--- config.mk ---
export PLATFORM = ihp-sg13g2
export DESIGN_NAME = seq_sub256bits
export DESIGN_NICKNAME = d
export VERILOG_FILES = /design/src/rtl/seq_sub256bits.sv
export SDC_FILE = /design/constraint.sdc
export NUM_CORES = 2
export LEC_CHECK = 0
export BUFFER_PORTS_ARGS = -buffer_cell sg13g2_buf_2
export CAP_MARGIN = 40
export CORE_ASPECT_RATIO = 0.6
export CORE_MARGIN = 20
export CORE_UTILIZATION = 30
export CTS_CLUSTER_DIAMETER = 80
export DETAILED_ROUTE_END_ITERATION = 10
export MAX_ROUTING_LAYER = Metal4
export PLACE_DENSITY = 0.49
export SLEW_MARGIN = 5
export SYNTH_ARGS = -nofsm -noshare
export SYNTH_HDL_FRONTEND = slang
export SYNTH_SLANG_ARGS = --single-unit
--- constraint.sdc ---
create_clock -name clk -period 3.5 [get_ports clk]
set_input_delay 0 -clock clk [delete_from_list [all_inputs] [get_ports clk]]
set_output_delay 0 -clock clk [all_outputs]
set_load 0.02 [all_outputs]
--- src/rtl/seq_sub256bits.sv ---
// Multi-cycle n-bit subtractor computing d = a - b - bin one m-bit chunk per cycle.
// Optional zero/overflow flags are compiled in when SEQ_SUB_FLAGS_EN is defined.
module seq_sub256bits #(
    parameter int n = 256,
    parameter int m = 64
) (
    input  logic         clk,
    input  logic         rstn,
    input  logic         in_valid,
    output logic         in_ready,
    input  logic         bin,
    input  logic [n-1:0] a,
    input  logic [n-1:0] b,
    output logic [n-1:0] d,
    output logic         bout,
    output logic         out_valid,
    input  logic         out_ready
`ifdef SEQ_SUB_FLAGS_EN
    ,
    output logic         zf,
    output logic         ovf
`endif
);

    localparam int CHUNKS = n / m;
    localparam int IW     = (CHUNKS > 1) ? $clog2(CHUNKS) : 1;

    if ((n % m) != 0 || CHUNKS < 2) begin : g_bad_params
        $error("seq_sub256bits: n must be a multiple of m with n/m >= 2");
    end

    typedef enum logic [1:0] {
        IDLE,
        CALC,
        DONE
    } state_t;

    state_t        state, state_next;
    logic [IW-1:0] idx;
    logic          carry;
    logic          ready_en;
    logic [n-1:0]  a_q;
    logic [n-1:0]  b_q;

    logic          accept;
    logic          last_chunk;
    int            base;
    logic [m-1:0]  a_chunk;
    logic [m-1:0]  b_chunk;
    logic [m:0]    chunk_sum;

    // ------------------------------------------------------------------
    // State register
    // ------------------------------------------------------------------
    // NOTE: sequential state uses non-blocking (<=) so every flop samples
    // pre-edge values; blocking here would create order-dependent races.
    always_ff @(posedge clk or negedge rstn) begin
        if (!rstn) begin
            state <= IDLE;
        end else begin
            state <= state_next;
        end
    end

    // ------------------------------------------------------------------
    // Next-state logic
    // ------------------------------------------------------------------
    // NOTE: the default assignment at the top keeps every path assigned,
    // which is what prevents a latch from being inferred.
    always_comb begin
        state_next = state;
        case (state)
            IDLE:    if (accept) state_next = CALC;
            CALC:    if (last_chunk) state_next = DONE;
            DONE:    if (out_ready) state_next = IDLE;
            default: state_next = IDLE;
        endcase
    end

    // ------------------------------------------------------------------
    // Outputs: in_ready is held low until the first edge after reset release
    // ------------------------------------------------------------------
    always_comb begin
        in_ready  = (state == IDLE) && ready_en;
        out_valid = (state == DONE);
    end

    assign accept     = in_ready && in_valid;
    assign last_chunk = (idx == IW'(CHUNKS - 1));

    // ------------------------------------------------------------------
    // Chunk adder: a_k + ~b_k + carry, carry seeded with ~bin
    // ------------------------------------------------------------------
    always_comb begin
        base      = int'(idx) * m;
        a_chunk   = a_q[base +: m];
        b_chunk   = b_q[base +: m];
        chunk_sum = {1'b0, a_chunk} + {1'b0, ~b_chunk} + {{m{1'b0}}, carry};
    end

    always_ff @(posedge clk or negedge rstn) begin
        if (!rstn) begin
            ready_en <= 1'b0;
        end else begin
            ready_en <= 1'b1;
        end
    end

    always_ff @(posedge clk or negedge rstn) begin
        if (!rstn) begin
            idx   <= '0;
            carry <= 1'b0;
            a_q   <= '0;
            b_q   <= '0;
            d     <= '0;
            bout  <= 1'b0;
        end else begin
            case (state)
                IDLE: begin
                    if (accept) begin
                        a_q   <= a;
                        b_q   <= b;
                        carry <= ~bin;
                        idx   <= '0;
                    end
                end
                CALC: begin
                    d[base +: m] <= chunk_sum[m-1:0];
                    carry        <= chunk_sum[m];
                    if (last_chunk) begin
                        bout <= ~chunk_sum[m];
                        idx  <= '0;
                    end else begin
                        idx  <= idx + 1'b1;
                    end
                end
                default: ;
            endcase
        end
    end

`ifdef SEQ_SUB_FLAGS_EN
    // Zero detection accumulates per chunk so the full-width compare is never needed.
    logic zero_acc;

    always_ff @(posedge clk or negedge rstn) begin
        if (!rstn) begin
            zero_acc <= 1'b0;
            zf       <= 1'b0;
            ovf      <= 1'b0;
        end else begin
            case (state)
                IDLE: begin
                    if (accept) zero_acc <= 1'b1;
                end
                CALC: begin
                    zero_acc <= zero_acc && (chunk_sum[m-1:0] == '0);
                    if (last_chunk) begin
                        zf  <= zero_acc && (chunk_sum[m-1:0] == '0);
                        // Overflow when a and ~b share a sign but the result sign differs.
                        ovf <= (a_q[n-1] == ~b_q[n-1]) && (chunk_sum[m-1] != a_q[n-1]);
                    end
                end
                default: ;
            endcase
        end
    end
`endif

endmodule

## Word level (Yosys, flattened, before mapping)

Index checks and enable logic that the tools add are counted.

- Register bits after elaboration: 775
- Bits in latches: 0
- Bits in writable memories: 0
- Memory bits (read-only): 0
- Input port bits: 517
- Output and inout port bits: 259
- Logic and storage cells: 43
- Memories kept: 0

- Add/sub/neg operators: 4
- Multipliers: 0
- Div/mod/pow operators: 0
- $lt $le $gt $ge: 0
- Equal/unequal tests: 6
- Shift operators: 4
- Mux-type cells: 10
- Bitwise gates (word level): 3
- Reduce and logical (&&, ||, !) cells: 8

Operators with widths:

| operator | number |
|---|---|
| $shiftx A256 B9 Y64 | 2 |
| $bwmux W256 | 1 |
| $shift A64 B33 Y256 const A | 1 |
| $shiftx A64 B33 Y256 | 1 |
| $add A64 B64 Y65 | 1 |
| $add A65 B1 Y65 | 1 |
| $not A64 Y64 | 1 |
| $neg A8 Y33 | 1 |
| $mux W2 | 5 |
| $pmux W2 S3 | 1 |
| $reduce_and A2 Y1 | 3 |
| $eq A2 B2 Y1 const B | 2 |
| $ne A2 B2 Y1 const B | 2 |
| $pmux W2 S2 | 1 |
| $reduce_and A3 Y1 | 1 |
| $add A2 B1 Y2 const B | 1 |
| $eq A2 B1 Y1 const B | 1 |
| $logic_and A1 B1 Y1 | 2 |
| $logic_not A2 Y1 | 1 |
| $ne A2 B1 Y1 const B | 1 |
| $not A1 Y1 | 2 |
| $pmux W1 S2 | 1 |
| $reduce_bool A2 Y1 | 1 |
| $mux W1 | 1 |

## Logic depth before layout (Yosys ltp)

- Word-level depth: 6
- Mapped depth: 21
- Mapped depth without buffers: 13

## Least setup slack after synthesis

No wires, ideal clock.

- Path type: reg2reg
- Start: register idx[0]
- End: register d[255]
- Setup time: 119 ps
- Data arrival time: 2,458 ps
- Required time: 3,381 ps
- Slack: 923 ps
- Stages on the path, launching flop included: 19
- Path buffers: 9
- Clock period less this slack: 2,577 ps
- Path through: dfrbpq_1 buf_16 buf_16 buf_16 buf_8 buf_8 buf_2 buf_2 mux4_1 nand2b_1 and2_1 buf_1 and4_1 o21ai_1 a21o_1 buf_1 o21ai_1 xnor2_1 mux2_1

- Longest elaborated chain between the ends: 6
- Elaborated cells on any way between the ends: 9
- Those cells by class: add/sub (3); shift (4); mux (1); bitwise (1)

Ends and longest elaborated chain:

| item | RTL line | text |
|---|---|---|
| from (decl) | 39 | `logic [IW-1:0] idx;` |
| from (signal assigned) | 134 | `idx <= idx + 1'b1;` |
| $shiftx A256 B9 Y64 | 97 | `b_chunk = b_q[base +: m];` |
| $not A64 Y64 | 98 | `chunk_sum = {1'b0, a_chunk} + {1'b0, ~b_chunk} + {{m{1'b0}}, carry};` |
| $add A64 B64 Y65 | 98 |  |
| $add A65 B1 Y65 | 98 |  |
| $shiftx A64 B33 Y256 | 128 | `d[base +: m] <= chunk_sum[m-1:0];` |
| $bwmux W256 (*) | 128 |  |
| to (signal, indexed assignment) | 128 |  |
| to (decl) | 14 | `output logic [n-1:0] d,` |

Mark *: on every way between the ends. The rest lies on a longest branch, timed or not.
A chain may end at the register's enable or synchronous reset.

## Worst setup path after layout

- Start: register idx[0]
- End: register bout

- Longest elaborated chain between the ends: 5
- Elaborated cells on any way between the ends: 8
- Those cells by class: add/sub (2); eq/ne (1); shift (2); bitwise (2); reduce/logical (1)

Ends and longest elaborated chain:

| item | RTL line | text |
|---|---|---|
| $shiftx A256 B9 Y64 | 97 |  |
| $not A64 Y64 | 98 |  |
| $add A64 B64 Y65 | 98 |  |
| $add A65 B1 Y65 | 98 |  |
| $not A1 Y1 | 131 | `bout <= ~chunk_sum[m];` |
| to (signal assigned) | 131 |  |
| to (decl) | 15 | `output logic bout,` |

Parallel ways exist; a longest one is shown, timed or not.

==> results.tsv <==
stage	metric	value	unit
die	io_pins	776	
grt	grt_pass1_wl	268400	microns
clock_tree	cts_root_buf	buf_16	
worst_setup_path	cp_max_fo	7	
finish	syn2layout_area_growth	35.13	%
detailed_routing	vias_per_cell	6.180	
timing	drv_fanout	1	
placement	gp_congestion	0.7306	
logic_synthesis	synth_seq_area_share	57.84	%
timing	finalHoldViolCount	0	
clock_tree	cts_max_level	4	
detailed_routing	drt_wl_total	197100	microns
clock_tree	clk_path_buf_depth	3	
grt	grt.overflow.total	0	
grt	use_metal4	0.1120	%
timing	setup_slack	0.2865	ns
outcome	status	finished, violations left	
grt	grt_max_degree	17	
worst_setup_path	critPathMostFrequentCell	buf_2	
timing	fin_skew	0.04009	ns
worst_setup_path	crit_buf_inv	10	
die	start_util	30.30	%
grt	grt.busiest_layer	Metal3	
timing	slew_violations	0	
detailed_routing	vias	26220	
logic_synthesis	yosysUniqueCellTypes	39	
outcome	violations	fanout limit	
timing	final-setup-viol-count	0	
logic_synthesis	synth_fp_nets	3106	
logic_synthesis	ys.flop_type	dfrbpq_1	
die	core_area	216700	sq um
placement	numPortBuffers	775	
clock_tree	clk_latency	0.39	ns
detailed_routing	dr.pass1.iters	4	
die	dieArea	259100	sq um
die	tap_cells	0	
die	rows	95	
worst_setup_path	worstPathRequired	3.76	ns
clock_tree	clk_pin_slew	0.03	ns
logic_synthesis	synth_cells	2589	
detailed_routing	drc_errors	0	
worst_setup_path	cpPeakStageDelay	0.28	ns
finish	drive_gt1_share	23.88	%
worst_setup_path	cp.arrival	3.47	ns
logic_synthesis	avgSynthCellArea	25.35	sq um
detailed_routing	wl_per_cell	46.46	microns
detailed_routing	dr_wl_metal4	1717	microns
placement	dp_slack	-0.1205	ns
detailed_routing	metal2_length	88590	microns
logic_synthesis	synth_area_leaders	dfrbpq_1 58%, mux2_1 20%, mux4_1 7.4%, o21ai_1 1.7%, buf_1 1.4%	
timing	finalCritPeriodShare	91.81	%
die	die_h	402.3	microns
logic_synthesis	synth.cell_area	65640	sq um
clock_tree	cts_tree	done	
flow_run	drv_cap	0	
timing	fmax	311.2	MHz
finish	nNetsFinal	4741	
min_path	hold_path_class	primary input to register	
detailed_routing	ant_nets	0	
logic_synthesis	yosys.area.top_type	dfrbpq_1	
grt	use_metal2	18.74	%
grt	grt_usage	13.11	%
placement	dp_hpwl	157000	microns
timing	post-route-min-period	3.214	ns
worst_setup_path	critPathCaptureType	register	
detailed_routing	drt_iter0_markers	1061	
clock_tree	cts_sinks	775	
worst_setup_path	cp_slowest_cell	mux4_1	
grt	antenna_found_initial	1	
logic_synthesis	synth-seq-cells	775	
clock_tree	cts_buffers	119	
worst_setup_path	startpoint_type	register	
detailed_routing	metal3WireLength	106800	microns
die	fp.dieW	643.9	microns
logic_synthesis	synth_top_area_share	57.84	%
worst_setup_path	crit_family	buffers and inverters	
timing	slew_headroom	73.21	%
worst_setup_path	path_class	register to register	
grt	grt_util_metal3	19.00	%
grt	grt_pass1_vias	29840	
logic_synthesis	ys_warn_count	1	
worst_setup_path	crit_chain	buf_8 > buf_8 > mux4_1 > nand2b_2 > a221oi_1 > buf_2 > o21ai_1 > nand4_1 > nand3_1 > buf_2 > o21ai_1 > buf_2 > a221oi_1 > buf_2 > o21ai_1 > buf_8 > a221oi_1 > buf_2 > nor3_1 > buf_2 > buf_1 > nor3_1 > a21o_1	
timing	worst_pin_slew	0.6716	ns
## final cells by class
cell class / instances / area, sq um
Fill cell: 12450 / 128000
Sequential cell: 775 / 37970
Multi-Input combinational cell: 1574 / 25290
Timing Repair Buffer: 1694 / 18960
Clock buffer: 136 / 6125
Inverter: 59 / 323.0
Clock inverter: 3 / 23.59
Tie cell: 1 / 7.258
Antenna cell: 1 / 5.443
## sequential cells by signal (all words and copies together) (netlist names)
name / flops
a_q: 256
b_q: 256
bout: 1
carry: 1
d: 256
idx: 2
ready_en: 1
state: 2
## path summary, 6_finish.rpt
| kind | end | depth (start not counted) | start | slack, ns |
|---|---|---|---|---|
| setup reg to reg | bout | 23 | idx[0] | 0.29 |
| max in group asynchronous | a_q[89] | 8 | rstn | 1.93 |
| hold reg to reg | d[179] | 2 | d[179] | 0.29 |
| min in group asynchronous | b_q[48] | 3 | rstn | 0.47 |
| setup / recovery | bout | 23 | idx[0] | 0.29 |
| hold / removal | a_q[248] | 3 | a[248] | 0.18 |
## tightest hold or removal path, delay by kind of cell
family	cells	cell delay, ns
muxes	1	0.08
buffers and inverters	2	0.41
## timing repair
item / in CTS / in global routing
hold endpoints to repair: 515 / 15
gates cloned: 0 / 0
setup buffers: 2 / 12
pin swaps: 1 / 9
hold buffers: 515 / 15
endpoints found under the setup margin: 10 / 39
gates resized for setup: 0 / 11
## layer usage
layer	share of wire, %	vias up
Metal1	-	13320
Metal2	45	12670
Metal3	54	231
Metal4	0.87	0
Metal5	0	-
## cells by family after synthesis
logic type | after synthesis | share of synthesized area, %
AOI/OAI and AO/OA | 220 | 3.327
xor gates and xnor gates | 94 | 2.079
buffers and inverters | 239 | 3.671
DFF | 775 | 57.84
muxes | 864 | 27.77
other | 1 | 0.01106
and+or+nand+nor | 396 | 5.299
## cell usage after synthesis (all sizes together) (5+ instances only)
master	count
a21o	19
a21oi	49
a221oi	18
a22oi	12
and2	22
and3	8
and4	6
buf	178
dfrbpq	775
inv	59
mux2	736
mux4	128
nand2	102
nand2b	81
nand3	18
nand4	8
nor2	48
nor2b	59
nor3	19
nor4	5
o21ai	122
or2	16
xnor2	64
xor2	30
## cell usage in the layout (no fill, tap or decap), drive strengths merged, types with 2 or more instances in the layout
master / synthesis / final
nand3: 18 / 18
nand2: 102 / 102
inv: 59 / 62
dlygate4sd3: 0 / 530
nor2: 48 / 48
dfrbpq: 775 / 775
xnor2: 64 / 64
and4: 6 / 6
a21oi: 49 / 49
nor2b: 59 / 59
nor3: 19 / 19
nand2b: 81 / 81
or2: 16 / 16
buf: 178 / 1300
o21ai: 122 / 122
mux2: 736 / 736
a221oi: 18 / 18
a22oi: 12 / 12
mux4: 128 / 128
and2: 22 / 22
xor2: 30 / 30
or3: 2 / 2
nand4: 8 / 8
and3: 8 / 8
nor4: 5 / 5
a21o: 19 / 19
## through the flow
stage	std cells	instance area (sq um)	hold WS (ns)	util, %	TNS (ns)
6_report	4243	88700	0.1764	40.94	0
5_1_grt	4243	88700	-0.01002	40.94	-0.03258
4_1_cts	4215	88300	0.02388	40.75	0
3_5_place_dp	3559	73720	0.1894	34.02	-0.7996
3_3_place_gp	3559	73720	0.1900	34.02	-0.7657
2_1_floorplan	2589	65640	0.09701	-	0
Power is left out: the tool's default activity adds up to more than one toggle a clock period on the data nets, which glitch-free logic cannot reach.
